--- src/rtl/layer_serializer_if.sv ---
// layer_serializer_if: parallel neuron results in, one-value-per-transfer stream out
interface layer_serializer_if #(
  parameter int NUM_VALUES = 4,
  parameter int WIDTH = 8,
  parameter int IDX_W = (NUM_VALUES > 1) ? $clog2(NUM_VALUES) : 1
);
  logic [NUM_VALUES*WIDTH-1:0] VALUES_IN;
  logic [NUM_VALUES-1:0] VALIDS_IN;
  logic OVERFLOW_IN;
  logic COLLECTING;
  logic signed [WIDTH-1:0] VALUE_OUT;
  logic VALID_OUT;
  logic READY_IN;
  logic LAST_OUT;
  logic [IDX_W-1:0] INDEX_OUT;
  logic OVF_OUT;
  logic OVERRUN;
  modport slave (
    input VALUES_IN, VALIDS_IN, OVERFLOW_IN, READY_IN,
    output COLLECTING, VALUE_OUT, VALID_OUT, LAST_OUT, INDEX_OUT, OVF_OUT, OVERRUN
  );
  modport master (
    output VALUES_IN, VALIDS_IN, OVERFLOW_IN, READY_IN,
    input COLLECTING, VALUE_OUT, VALID_OUT, LAST_OUT, INDEX_OUT, OVF_OUT, OVERRUN
  );
endinterface

--- src/rtl/layer_serializer.sv ---
// layer_serializer: collects per-neuron results, then streams them in index order; LAYER_SERIALIZER_PINGPONG_EN adds a second bank
module layer_serializer #(
  parameter int NUM_VALUES = 4,
  parameter int WIDTH = 8,
  parameter int IDX_W = (NUM_VALUES > 1) ? $clog2(NUM_VALUES) : 1
) (
  input logic CLK,
  input logic RST,
  layer_serializer_if.slave bus
);
`ifdef LAYER_SERIALIZER_PINGPONG_EN
  localparam logic TOG = 1'b1;
`else
  localparam logic TOG = 1'b0;
`endif
  logic [WIDTH-1:0] data [2][NUM_VALUES];
  logic [NUM_VALUES-1:0] mask [2];
  logic [1:0] full, acc, tag;
  logic wb, sb, nb, valid, ovf, overrun;
  logic [IDX_W-1:0] idx;
  logic [NUM_VALUES-1:0] mask_nx;
  logic acc_nx, xfer, last, fin, cap, done, start;
  assign xfer = valid & bus.READY_IN;
  assign last = idx == IDX_W'(NUM_VALUES - 1);
  assign fin = xfer & last;
  // a bank whose final element leaves this cycle already accepts the next vector
  assign cap = !full[wb] | (fin & (sb == wb));
  assign mask_nx = mask[wb] | bus.VALIDS_IN;
  assign acc_nx = acc[wb] | bus.OVERFLOW_IN;
  // completion needs a bank that was free at the start of the cycle, giving the 1+N minimum period
  assign done = !full[wb] & (&mask_nx);
  assign start = (!valid | fin) & ((full[nb] & !(fin & (sb == nb))) | (done & (wb == nb)));
  assign bus.COLLECTING = !full[wb];
  assign bus.VALID_OUT = valid;
  assign bus.VALUE_OUT = valid ? data[sb][idx] : '0;
  assign bus.LAST_OUT = valid & last;
  assign bus.INDEX_OUT = idx;
  assign bus.OVF_OUT = ovf;
  assign bus.OVERRUN = overrun;
  // store each arriving slot into the collecting bank; contents need no reset
  always_ff @(posedge CLK)
    if (cap)
      for (int i = 0; i < NUM_VALUES; i++)
        if (bus.VALIDS_IN[i]) data[wb][i] <= bus.VALUES_IN[i*WIDTH +: WIDTH];
  // collect/stream control: masks, overflow tags, bank queueing and stream index
  always_ff @(posedge CLK) begin
    if (RST) begin
      mask <= '{default: '0};
      full <= '0;
      acc <= '0;
      tag <= '0;
      wb <= 1'b0;
      sb <= 1'b0;
      nb <= 1'b0;
      idx <= '0;
      valid <= 1'b0;
      ovf <= 1'b0;
      overrun <= 1'b0;
    end else begin
      if (cap) begin
        mask[wb] <= mask_nx;
        acc[wb] <= acc_nx;
      end
      if ((|bus.VALIDS_IN) && !cap) overrun <= 1'b1;
      if (xfer) idx <= last ? '0 : idx + IDX_W'(1);
      if (fin) begin
        full[sb] <= 1'b0;
        valid <= 1'b0;
      end
      if (done) begin
        full[wb] <= 1'b1;
        mask[wb] <= '0;
        acc[wb] <= 1'b0;
        tag[wb] <= acc_nx;
        wb <= wb ^ TOG;
      end
      if (start) begin
        valid <= 1'b1;
        idx <= '0;
        sb <= nb;
        nb <= nb ^ TOG;
        ovf <= (done && (wb == nb)) ? acc_nx : tag[nb];
      end
    end
  end
endmodule

--- src/flat_wrapper.sv ---
// flat-port wrapper written by rule: the top's interface ports become plain ports
module layer_serializer_flat 
#(
  parameter int NUM_VALUES = 4,
  parameter int WIDTH = 8,
  parameter int IDX_W = (NUM_VALUES > 1) ? $clog2(NUM_VALUES) : 1
)
  (CLK, RST, bus_VALUES_IN, bus_VALIDS_IN, bus_OVERFLOW_IN, bus_READY_IN, bus_COLLECTING, bus_VALUE_OUT, bus_VALID_OUT, bus_LAST_OUT, bus_INDEX_OUT, bus_OVF_OUT, bus_OVERRUN);
  layer_serializer_if #(.NUM_VALUES(NUM_VALUES), .WIDTH(WIDTH), .IDX_W(IDX_W)) bus_i ();
  input logic CLK;
  input logic RST;
  input wire logic [$bits(bus_i.VALUES_IN)-1:0] bus_VALUES_IN;
  input wire logic [$bits(bus_i.VALIDS_IN)-1:0] bus_VALIDS_IN;
  input wire logic [$bits(bus_i.OVERFLOW_IN)-1:0] bus_OVERFLOW_IN;
  input wire logic [$bits(bus_i.READY_IN)-1:0] bus_READY_IN;
  output wire logic [$bits(bus_i.COLLECTING)-1:0] bus_COLLECTING;
  output wire logic [$bits(bus_i.VALUE_OUT)-1:0] bus_VALUE_OUT;
  output wire logic [$bits(bus_i.VALID_OUT)-1:0] bus_VALID_OUT;
  output wire logic [$bits(bus_i.LAST_OUT)-1:0] bus_LAST_OUT;
  output wire logic [$bits(bus_i.INDEX_OUT)-1:0] bus_INDEX_OUT;
  output wire logic [$bits(bus_i.OVF_OUT)-1:0] bus_OVF_OUT;
  output wire logic [$bits(bus_i.OVERRUN)-1:0] bus_OVERRUN;
  assign bus_i.VALUES_IN = bus_VALUES_IN;
  assign bus_i.VALIDS_IN = bus_VALIDS_IN;
  assign bus_i.OVERFLOW_IN = bus_OVERFLOW_IN;
  assign bus_i.READY_IN = bus_READY_IN;
  assign bus_COLLECTING = bus_i.COLLECTING;
  assign bus_VALUE_OUT = bus_i.VALUE_OUT;
  assign bus_VALID_OUT = bus_i.VALID_OUT;
  assign bus_LAST_OUT = bus_i.LAST_OUT;
  assign bus_INDEX_OUT = bus_i.INDEX_OUT;
  assign bus_OVF_OUT = bus_i.OVF_OUT;
  assign bus_OVERRUN = bus_i.OVERRUN;
  layer_serializer #(.NUM_VALUES(NUM_VALUES), .WIDTH(WIDTH), .IDX_W(IDX_W)) u_core (.CLK(CLK), .RST(RST), .bus(bus_i));
endmodule
--- config.mk ---
export PLATFORM = ihp-sg13g2
export DESIGN_NAME = layer_serializer_flat
export DESIGN_NICKNAME = d
export VERILOG_FILES = /design/src/rtl/layer_serializer_if.sv /design/src/rtl/layer_serializer.sv /design/src/flat_wrapper.sv
export SDC_FILE = /design/constraint.sdc
export NUM_CORES = 1
export LEC_CHECK = 0
export BUFFER_PORTS_ARGS = -buffer_cell sg13g2_buf_2
export CAP_MARGIN = 30
export CORE_UTILIZATION = 45
export DETAILED_ROUTE_END_ITERATION = 16
export GPL_TIMING_DRIVEN = 0
export PLACE_DENSITY = 0.7
export SYNTH_ARGS = -nofsm -noshare
export SYNTH_HDL_FRONTEND = slang
export SYNTH_SLANG_ARGS = --single-unit
export TNS_END_PERCENT = 1
--- constraint.sdc ---
create_clock -name CLK -period 1 [get_ports CLK]
set_clock_uncertainty 0.15 [all_clocks]
set_input_delay 0.2 -clock CLK [delete_from_list [all_inputs] [get_ports CLK]]
set_output_delay 0.2 -clock CLK [all_outputs]
set_load 0.05 [all_outputs]
==> summary.txt, run 1 <==
Placed design
  – I/O Buffers: 54
  – Gpl congestion: 0.503
  – Detail Placement HPWL: 5560 µm

Worst setup path
  – Flop-to-flop setup slack: -0.30 ns
  – CP Capture Type: output pin
  – Setup Crit Path Kind: reg -> out
  – Worst flop-to-flop path endpoint: u_core.data[0][14]$_DFFE_PP_
  – Slowest CP cell: mux4_1
  – CP Buf/Inv Count: 4
  – CP max FO: 6
  – Cell Chain, Critical Path: buf_8, buf_16, buf_16, mux4_1, and2_2, buf_8
  – Worst R2R Path Depth: 8
  – Worst r2r src: u_core.bus.INDEX_OUT[0]$_SDFFE_PP0P_
  – Worst setup SP type: flip-flop
  – Worst EP arrival: 1.04 ns
  – Req. time, crit path: 0.65 ns
  – Crit path max-delay family: buffers and inverters
  – Worst stage delay on the critical path: 0.21 ns

Synth
  – Largest family of logic cells by synthesized area: multiplexers
  – Mean Syn Cell Area: 24.1 µm²
  – Yosys warns: 1
  – Simple-gate share of the synthesized area: 10.5%
  – Cell Area, Synth: 0.00378 mm²
  – Compound-Gate Fraction of Synth Area: 3.84%
  – Gate Count Post-Synth: 157
  – Post-synthesis cell type with the largest combined area: dfrbpq_1
  – Sequential-to-total area share from yosys stat: 57.0%
  – Post-synthesis mux area share: 23.4%
  – Cells taking the most area after synthesis: dfrbpq_1 (57%), mux2_1 (15%), mux4_1 (8.1%)
  – Post-synth cell types: 21
  – Synthesis-stage register bit count: 44
  – XOR/XNOR share of the synthesized area: 0%
  – Yosys top cell area share: 57.0%

Floorplanning
  – CORE AREA: 0.00793 mm²
  – I/O Pins: 55
  – Starting Density: 47.7%
  – # Taps: 0
  – Height of the die: 127 µm
  – Die width: 127 µm
  – Rows: 23
  – Die area: 0.0161 mm²

Clock network
  – Clock-pin slew on the worst setup and hold paths: 0.04 ns
  – Clock root cell: buf_4
  – Clk sink count: 44
  – TritonCTS clock tree: built
  – H-tree levels: 3
  – Inserted Clock Buffers: 9
  – Clk buf depth: 2
  – Clock latency at the later pin of the worst-skew pair: 0.23 ns

Finish
  – Multi-input logic area: 0.00146 mm²
  – Layout cell share with drive strength beyond 1: 33.0%
  – Commonest non-fill, non-tap cell in the layout: buf_2
  – Storage cell area: 0.00216 mm²
  – Most frequent cells in the layout: buf_2 (47), tiehi (44), dfrbpq_1 (40)
  – ANT cells: 0
  – Area Growth Syn to Fin: 49.0%
  – Nets: 338
  – Fill count: 346

STA
  – Final worst slack: -0.386 ns
  – Slew @ Worst Pin: 0.253 ns
  – Final Max Slew Viols: 0
  – RSZ-0062 raised after global routing: true
  – Final Hold Fails: 0
  – Max-fanout violation count: 0
  – Final period util: 139%
  – Smallest hold slack: 0.0206 ns
  – Final setup viols: 53
  – Fmax: 0.721 GHz
  – Minimum clock period: 1.39 ns
  – Worst-case headroom to the max-slew limit: 89.9%
  – Setup TNS: -14.01 ns

Power and ir drop
  – Sw Share: 18.9%
  – Switching power: 0.000827 W
  – Leak pwr: 198 nW
  – Worst VDD drop: 0.00604 V
  – Pwr/cell area: 774 mW/mm²
  – Clk pwr share: 17.9%
  – Int Pwr: 0.00354 W
  – Combinational power share: 19.9%
  – Sequential power share: 62.2%

Hold path
  – Worst Hold Endpoint: u_core.data[0][12]$_DFFE_PP_
  – Min-Delay Path Class: in -> reg
  – Worst hold start: bus_VALUES_IN[20]
  – Hold path cells: 2

Outcome
  – Status: finished, violations left
  – Failing checks: negative setup slack

Detailed routing
  – Metal3 WL post-DR: 3230 µm
  – DRC violations left: 0
  – DR vias: 1515
  – DRT Metal2 WL: 4390 µm
  – Drt wl/cell: 25.4 µm
  – Top sig layer: Metal4
  – DR iter-0 viols: 73
  – Final WL: 7680 µm
  – Vias per inst: 5.00
  – Pre-Repair DR Iteration Count: 4
  – Routed wl Metal4: 70 µm
  – Final ANT Viol Nets: 0

Job
  – Max Cap Violations: 0

GRT
  – Antenna violations before repair: 0
  – Via count of the first global-routing pass: 1620
  – Largest net degree at the start of global routing: 9
  – Total grt overflow: 0
  – First-pass GRT wire length: 11300 µm
  – Gr usage total: 6.70%
routing by layer:
layer   vias to the layer above  global-route usage, %
Metal1                      840                      -
Metal2                      663                   17.0
Metal3                       12                   10.5
Metal4                        0                      0
Metal5                        -                      0
synthesized netlist by cell type, drive strengths merged:
| cell type | number |
|---|---|
| nor4 | 1 |
| and2 | 13 |
| mux2 | 32 |
| nand2 | 5 |
| nand3 | 3 |
| dfrbpq | 44 |
| nand4 | 2 |
| inv | 5 |
| nand2b | 2 |
| and3 | 2 |
| a221oi | 2 |
| a21o | 3 |
| mux4 | 8 |
| tiehi | 1 |
| or4 | 1 |
| buf | 9 |
| a21oi | 8 |
| nor2 | 16 |
cells by family after synthesis:
group | after synthesis
multiplexers | 40
other | 1
buffers and inverters | 14
flip-flops | 44
AND/OR/NAND/NOR | 45
AO/OA/AOI/OAI | 13
worst max-delay path by stage:
stage	cells after the start	endpoint	startpoint
6_report	6	bus_VALUE_OUT[2]	u_core.bus.INDEX_OUT[0]$_SDFFE_PP0P_
5_1_grt	6	bus_VALUE_OUT[5]	u_core.bus.INDEX_OUT[0]$_SDFFE_PP0P_
4_1_cts	6	bus_VALUE_OUT[2]	u_core.bus.INDEX_OUT[0]$_SDFFE_PP0P_
3_5_place_dp	7	u_core.data[0][14]$_DFFE_PP_	bus_READY_IN
3_3_place_gp	6	u_core.data[0][14]$_DFFE_PP_	bus_READY_IN
2_1_floorplan	6	u_core.data[0][0]$_DFFE_PP_	u_core.bus.VALID_OUT$_SDFFE_PP0P_
per-stage QoR:
step | instance area (µm²) | std cells | utilization [%] | worst slack [ns] | total power, W
after global placement | 4620 | 254 | 58.3 | -0.239 | 0.00337
after floorplan | 4130 | 200 | - | -0.192 | 0.00320
final | 5640 | 303 | 71.1 | -0.386 | 0.00437
after global routing | 5640 | 303 | 71.1 | -0.457 | 0.00454
after detailed placement | 4670 | 261 | 58.9 | -0.548 | 0.00340
after CTS | 5290 | 282 | 66.7 | -0.409 | 0.00433
flip-flops by register name, summed over array words and instances (netlist names):
register,count
u_core.acc,1
u_core.tag,1
u_core.mask,4
u_core.bus.OVF_OUT,1
u_core.bus.INDEX_OUT,2
u_core.bus.VALID_OUT,1
u_core.data,32
u_core.full,1
u_core.bus.OVERRUN,1
power by group through the flow:
stage                     logic [W]  registers [W]  clock network (W)
after floorplan            0.000460        0.00274                  0
after global placement     0.000635        0.00273                  0
after detailed placement   0.000658        0.00274                  0
after CTS                  0.000810        0.00271           0.000804
after global routing       0.000930        0.00273           0.000875
final                      0.000870        0.00271           0.000782
final cells by class:
cell class / count / share of cell area (%)
Sequential cell: 44 / 38.3
Inverter: 5 / 0.579
Clock buffer: 12 / 2.70
Timing Repair Buffer: 87 / 22.8
Buffer: 9 / 3.63
Clock inverter: 4 / 0.386
Tie cell: 44 / 5.66
Multi-Input combinational cell: 98 / 25.9
repair_timing:
action	CTS	global route
resized for setup	50	5
gates cloned	0	0
endpoints found under the hold margin	5	19
setup endpoints to repair	52	54
pin swaps	1	4
hold buffers	2	19
setup buffers	3	2
Power figures use the tool's default switching activity.
==> run 2, diff against run 1 <==
Settings changed: CELL_PAD_IN_SITES_DETAIL_PLACEMENT set to 0, CELL_PAD_IN_SITES_GLOBAL_PLACEMENT set to 1, CORE_UTILIZATION 45 to 40, PLACE_DENSITY 0.7 to unset, PLACE_DENSITY_LB_ADDON set to 0.05.
==> run 2 against run 1 <==
The run still ends with negative setup slack unresolved; combinational power rose by 0.6%; non-clock buffer count rose by 8; wire length fell by 1.6%; final cell count rose by 2.3%; core utilization fell by 8.2 points; sequential share of layout area fell by 0.81 points; critical path type unchanged; critical endpoint is now bus_VALUE_OUT[6]; largest power group unchanged.
==> summary.txt, run 2 (synthesized netlist as in run 1, its figures left out) <==
Job
  – Max Cap Violations: 0

GRT
  – Largest net degree at the start of global routing: 9
  – Gr usage total: 6.13%
  – First-pass GRT wire length: 11300 µm
  – Antenna violations before repair: 0
  – Via count of the first global-routing pass: 1653
  – Total grt overflow: 0

Power and ir drop
  – Sw Share: 18.6%
  – Switching power: 0.000810 W
  – Combinational power share: 20.1%
  – Worst VDD drop: 0.00591 V
  – Pwr/cell area: 755 mW/mm²
  – Sequential power share: 62.2%
  – Leak pwr: 266 nW
  – Total power: 0.00436 W
  – Int Pwr: 0.00355 W
  – Clk pwr share: 17.7%

Clock network
  – H-tree levels: 3
  – Clock-pin slew on the worst setup and hold paths: 0.05 ns
  – Clock root cell: buf_4
  – TritonCTS clock tree: built
  – Inserted Clock Buffers: 9
  – Clk sink count: 44
  – Clock latency at the later pin of the worst-skew pair: 0.23 ns
  – Clk buf depth: 2

Hold path
  – Worst hold start: bus_VALUES_IN[21]
  – Hold path cells: 2
  – Worst Hold Endpoint: u_core.data[0][13]$_DFFE_PP_
  – Min-Delay Path Class: in -> reg

Worst setup path
  – Worst r2r src: u_core.bus.INDEX_OUT[0]$_SDFFE_PP0P_
  – Worst EP arrival: 1.04 ns
  – Flop-to-flop setup slack: -0.29 ns
  – Setup Crit Path Kind: reg -> out
  – CP max FO: 5
  – Worst R2R Path Depth: 8
  – CP Capture Type: output pin
  – Req. time, crit path: 0.65 ns
  – Worst setup SP type: flip-flop
  – Worst flop-to-flop path endpoint: u_core.data[0][8]$_DFFE_PP_

STA
  – Minimum clock period: 1.39 ns
  – Slew @ Worst Pin: 0.263 ns
  – Final setup viols: 53
  – RSZ-0062 raised after global routing: true
  – Final Hold Fails: 0
  – Final period util: 139%
  – Final worst slack: -0.388 ns
  – Worst-case headroom to the max-slew limit: 89.5%
  – Final Max Slew Viols: 0
  – Fmax: 0.720 GHz
  – Max-fanout violation count: 0

Floorplanning
  – # Taps: 0
  – Rows: 25
  – Die width: 132 µm
  – Die area: 0.0175 mm²
  – Height of the die: 132 µm
  – CORE AREA: 0.00916 mm²
  – I/O Pins: 55
  – Starting Density: 41.3%

Finish
  – Non-filler cells, final: 310
  – ANT cells: 0
  – Largest register by flop count: u_core.data
  – Most frequent cells in the layout: buf_2 (46), tiehi (44), dfrbpq_1 (39)
  – Largest register FFs: 32
  – Nets: 346
  – Fill count: 450
  – Commonest non-fill, non-tap cell in the layout: buf_2
  – Storage cell area: 0.00216 mm²
  – Area Growth Syn to Fin: 52.4%
  – Multi-input logic area: 0.00145 mm²
  – Layout cell share with drive strength beyond 1: 31.6%

Placed design
  – Worst slack, placed: -0.556 ns
  – Gpl congestion: 0.491
  – I/O Buffers: 54
  – Detail Placement HPWL: 5580 µm
  – Placed insts: 261

Detailed routing
  – DRC violations left: 0
  – DR vias: 1524
  – DR iter-0 viols: 50
  – Drt wl/cell: 24.4 µm
  – Pre-Repair DR Iteration Count: 4
  – Final ANT Viol Nets: 0
  – Final WL: 7560 µm
  – Vias per inst: 4.92

Outcome
  – Status: finished, violations left
  – Failing checks: negative setup slack
[run 2: power groups by stage]
stage / logic, W / registers (W) / clock network [W]
after CTS: 0.000831 / 0.00271 / 0.000804
after global placement: 0.000642 / 0.00274 / 0
after global routing: 0.000940 / 0.00273 / 0.000879
after detailed placement: 0.000658 / 0.00274 / 0
final: 0.000875 / 0.00271 / 0.000771
after floorplan: 0.000460 / 0.00274 / 0
[run 2: metrics by stage]
step           area [µm²]  hold slack (ns)  TNS [ns]  util, %
2_1_floorplan        4130            0.103     -8.44        -
3_3_place_gp         4620            0.124    -11.13     50.4
3_5_place_dp         4670            0.124    -22.15     51.0
4_1_cts              5440         0.000180    -12.64     59.4
5_1_grt              5770          0.00169    -18.32     63.0
6_report             5770           0.0123    -13.59     63.0
[run 2: cell type report]
class                      count  area share [%]
inverter                       5           0.566
clock buffer                  11            2.52
multi-input combinational     98            25.2
sequential                    44            37.5
buffer                         9            3.55
clock inverter                 4           0.377
timing repair buffer          95            24.7
tie                           44            5.54
[run 2: per-layer routing]
metal	track usage (%)	vias to the layer above	routed length, µm
Metal5	0	-	0
Metal4	0	0	29
Metal3	9.68	4	3330
Metal2	15.5	664	4200
Metal1	-	856	-
[run 2: worst max-delay path by stage]
stage | startpoint | endpoint | cells past startpoint
6_report | u_core.bus.INDEX_OUT[0]$_SDFFE_PP0P_ | bus_VALUE_OUT[6] | 6
4_1_cts | u_core.bus.INDEX_OUT[0]$_SDFFE_PP0P_ | bus_VALUE_OUT[4] | 6
3_5_place_dp | bus_READY_IN | u_core.data[0][16]$_DFFE_PP_ | 7
3_3_place_gp | bus_READY_IN | u_core.data[0][16]$_DFFE_PP_ | 6
2_1_floorplan | u_core.bus.VALID_OUT$_SDFFE_PP0P_ | u_core.data[0][0]$_DFFE_PP_ | 6
5_1_grt | u_core.bus.INDEX_OUT[0]$_SDFFE_PP0P_ | bus_VALUE_OUT[6] | 6
[run 2: critical path: stages (launching register included)]
cell	delay, ns
dfrbpq_2	0.20
buf_8	0.08
buf_16	0.07
buf_16	0.07
mux4_1	0.21
and2_2	0.09
buf_8	0.09
[run 2: repair_timing]
item	4_1_cts	5_1_grt
pin swaps	6	7
setup buffers	3	1
hold endpoints to repair	13	18
gates resized for setup	50	6
hold buffers	12	18
setup endpoints to repair	52	55
==> run 3, diff against run 2 <==
Settings changed: CORE_UTILIZATION 40 to 45.
Clock period 1 ns to 1.63 ns, I/O delays scaled along.
==> run 3 against run 2 <==
The run now ends clean; combinational power down 53%; sequential power down 39%; final cell count down 12%; largest power group unchanged; design area down 15%; wire length down 13%; critical path depth unchanged; first-iteration DRC count up 2.0%.
==> summary.txt, run 3 (synthesized netlist as in run 1, its figures left out) <==
Outcome
  – Status: finished, final reports clean

Power and ir drop
  – Worst VDD drop: 0.00355 V
  – Pwr/cell area: 515 mW/mm²
  – Total power: 0.00252 W
  – Leak pwr: 224 nW

STA
  – RSZ-0062 raised after global routing: true
  – Final Hold Fails: 0
  – Fmax: 0.641 GHz
  – Minimum clock period: 1.56 ns
  – Worst-case headroom to the max-slew limit: 88.8%
  – Final period util: 95.7%
  – Slew @ Worst Pin: 0.282 ns
  – Final Max Slew Viols: 0
  – Final setup viols: 0
  – Final worst slack: 0.0705 ns
  – Smallest hold slack: 0.133 ns
  – Max-fanout violation count: 0

Floorplanning
  – Die area: 0.0161 mm²
  – Starting Density: 47.7%
  – Die width: 127 µm
  – CORE AREA: 0.00793 mm²
  – I/O Pins: 55
  – Rows: 23
  – Height of the die: 127 µm
  – # Taps: 0

GRT
  – Total grt overflow: 0
  – First-pass GRT wire length: 10100 µm
  – Gr usage total: 6.06%
  – Via count of the first global-routing pass: 1556
  – Antenna violations before repair: 0
  – Largest net degree at the start of global routing: 9

Finish
  – Commonest non-fill, non-tap cell in the layout: buf_2
  – Largest register by flop count: u_core.data
  – Multi-input logic area: 0.00143 mm²
  – Storage cell area: 0.00216 mm²
  – Layout cell share with drive strength beyond 1: 28.1%
  – Most frequent cells in the layout: buf_2 (50), tiehi (44), dfrbpq_1 (43)
  – ANT cells: 0
  – Area Growth Syn to Fin: 29.4%
  – Fill count: 393
  – Largest register FFs: 32
  – Fin area: 0.00490 mm²
  – Nets: 312

Worst setup path
  – Most used cell, CP: buf_8
  – Cell Chain, Critical Path: buf_8, buf_4, buf_16, mux4_1, and2_1, buf_8
  – CP Buf/Inv Count: 4
  – Req. time, crit path: 1.15 ns
  – Worst stage delay on the critical path: 0.21 ns
  – Slowest CP cell: mux4_1
  – Worst EP arrival: 1.08 ns
  – Crit path max-delay family: buffers and inverters
  – CP Capture Type: output pin
  – CP max FO: 8
  – Setup Crit Path Kind: reg -> out
  – Worst setup SP type: flip-flop

Detailed routing
  – Final ANT Viol Nets: 0
  – DR vias: 1358
  – DRT Metal2 WL: 3320 µm
  – Final WL: 6560 µm
  – Top sig layer: Metal5
  – Routed wl Metal4: 39 µm
  – DRC violations left: 0
  – Vias per inst: 4.96
  – Metal3 WL post-DR: 3190 µm
  – Drt wl/cell: 23.9 µm
  – Pre-Repair DR Iteration Count: 4
  – DR iter-0 viols: 51

Job
  – Max Cap Violations: 0

Clock network
  – Clock latency at the later pin of the worst-skew pair: 0.22 ns
  – TritonCTS clock tree: built
  – H-tree levels: 3
  – Inserted Clock Buffers: 9
  – Clk buf depth: 2
  – Clock root cell: buf_4
  – Clk sink count: 44
  – Post-CTS Hold Buffers: 0
  – Clock-pin slew on the worst setup and hold paths: 0.04 ns

Hold path
  – Min-Delay Path Class: in -> reg

Placed design
  – Worst slack, placed: -0.0638 ns
  – Detail Placement HPWL: 5140 µm
  – I/O Buffers: 54
  – Placed cell areas: 0.00464 mm²
  – Gpl congestion: 0.489
-- run 3: changes by cell type in the layout (fill, tap and decap cells not counted), sizes merged --
cell,before,now
buf,85,79
dlygate4sd3,30,0
-- run 3: per-layer routing --
layer	track usage [%]	vias up
Metal5	0	-
Metal3	10.8	4
Metal2	13.7	563
Metal4	0	2
Metal1	-	789
-- run 3: worst paths after layout --
| check | startpoint | end | slack, ns | cells past startpoint |
|---|---|---|---|---|
| setup / recovery | u_core.bus.INDEX_OUT[0]$_SDFFE_PP0P_ | bus_VALUE_OUT[1] | 0.07 | 6 |
| hold / removal | RST | u_core.bus.VALID_OUT$_SDFFE_PP0P_ | 0.13 | 2 |
| setup reg to reg | u_core.bus.VALID_OUT$_SDFFE_PP0P_ | u_core.data[0][14]$_DFFE_PP_ | 0.09 | 7 |
| hold reg to reg | u_core.acc[0]$_SDFFE_PP0P_ | u_core.acc[0]$_SDFFE_PP0P_ | 0.14 | 2 |
-- run 3: repair_timing --
action / CTS / global route
pin swaps: 0 / 0
endpoints found under the hold margin: 0 / 0
gates resized for setup: 10 / 8
setup buffers: 0 / 0
setup endpoints to repair: 8 / 8
-- run 3: cell type report --
cell class / count / area share [%]
sequential: 44 / 44.1
multi-input combinational: 98 / 29.2
timing repair buffer: 61 / 13.0
tie: 44 / 6.52
buffer: 9 / 3.52
clock buffer: 9 / 2.67
inverter: 5 / 0.556
clock inverter: 4 / 0.445
-- run 3: metrics by stage --
| stage | util [%] | setup TNS, ns | cells |
|---|---|---|---|
| after CTS | 61.1 | 0 | 274 |
| after detailed placement | 58.5 | -1.12 | 261 |
| after global routing | 61.8 | -0.0270 | 274 |
| after floorplan | - | 0 | 200 |
| after global placement | 57.8 | 0 | 254 |
| final | 61.8 | 0 | 274 |
-- run 3: report_power, final --
group | switching, W | internal [W]
logic | 0.000181 | 0.000230
registers | 0.0000451 | 0.00162
clock network | 0.000238 | 0.000210
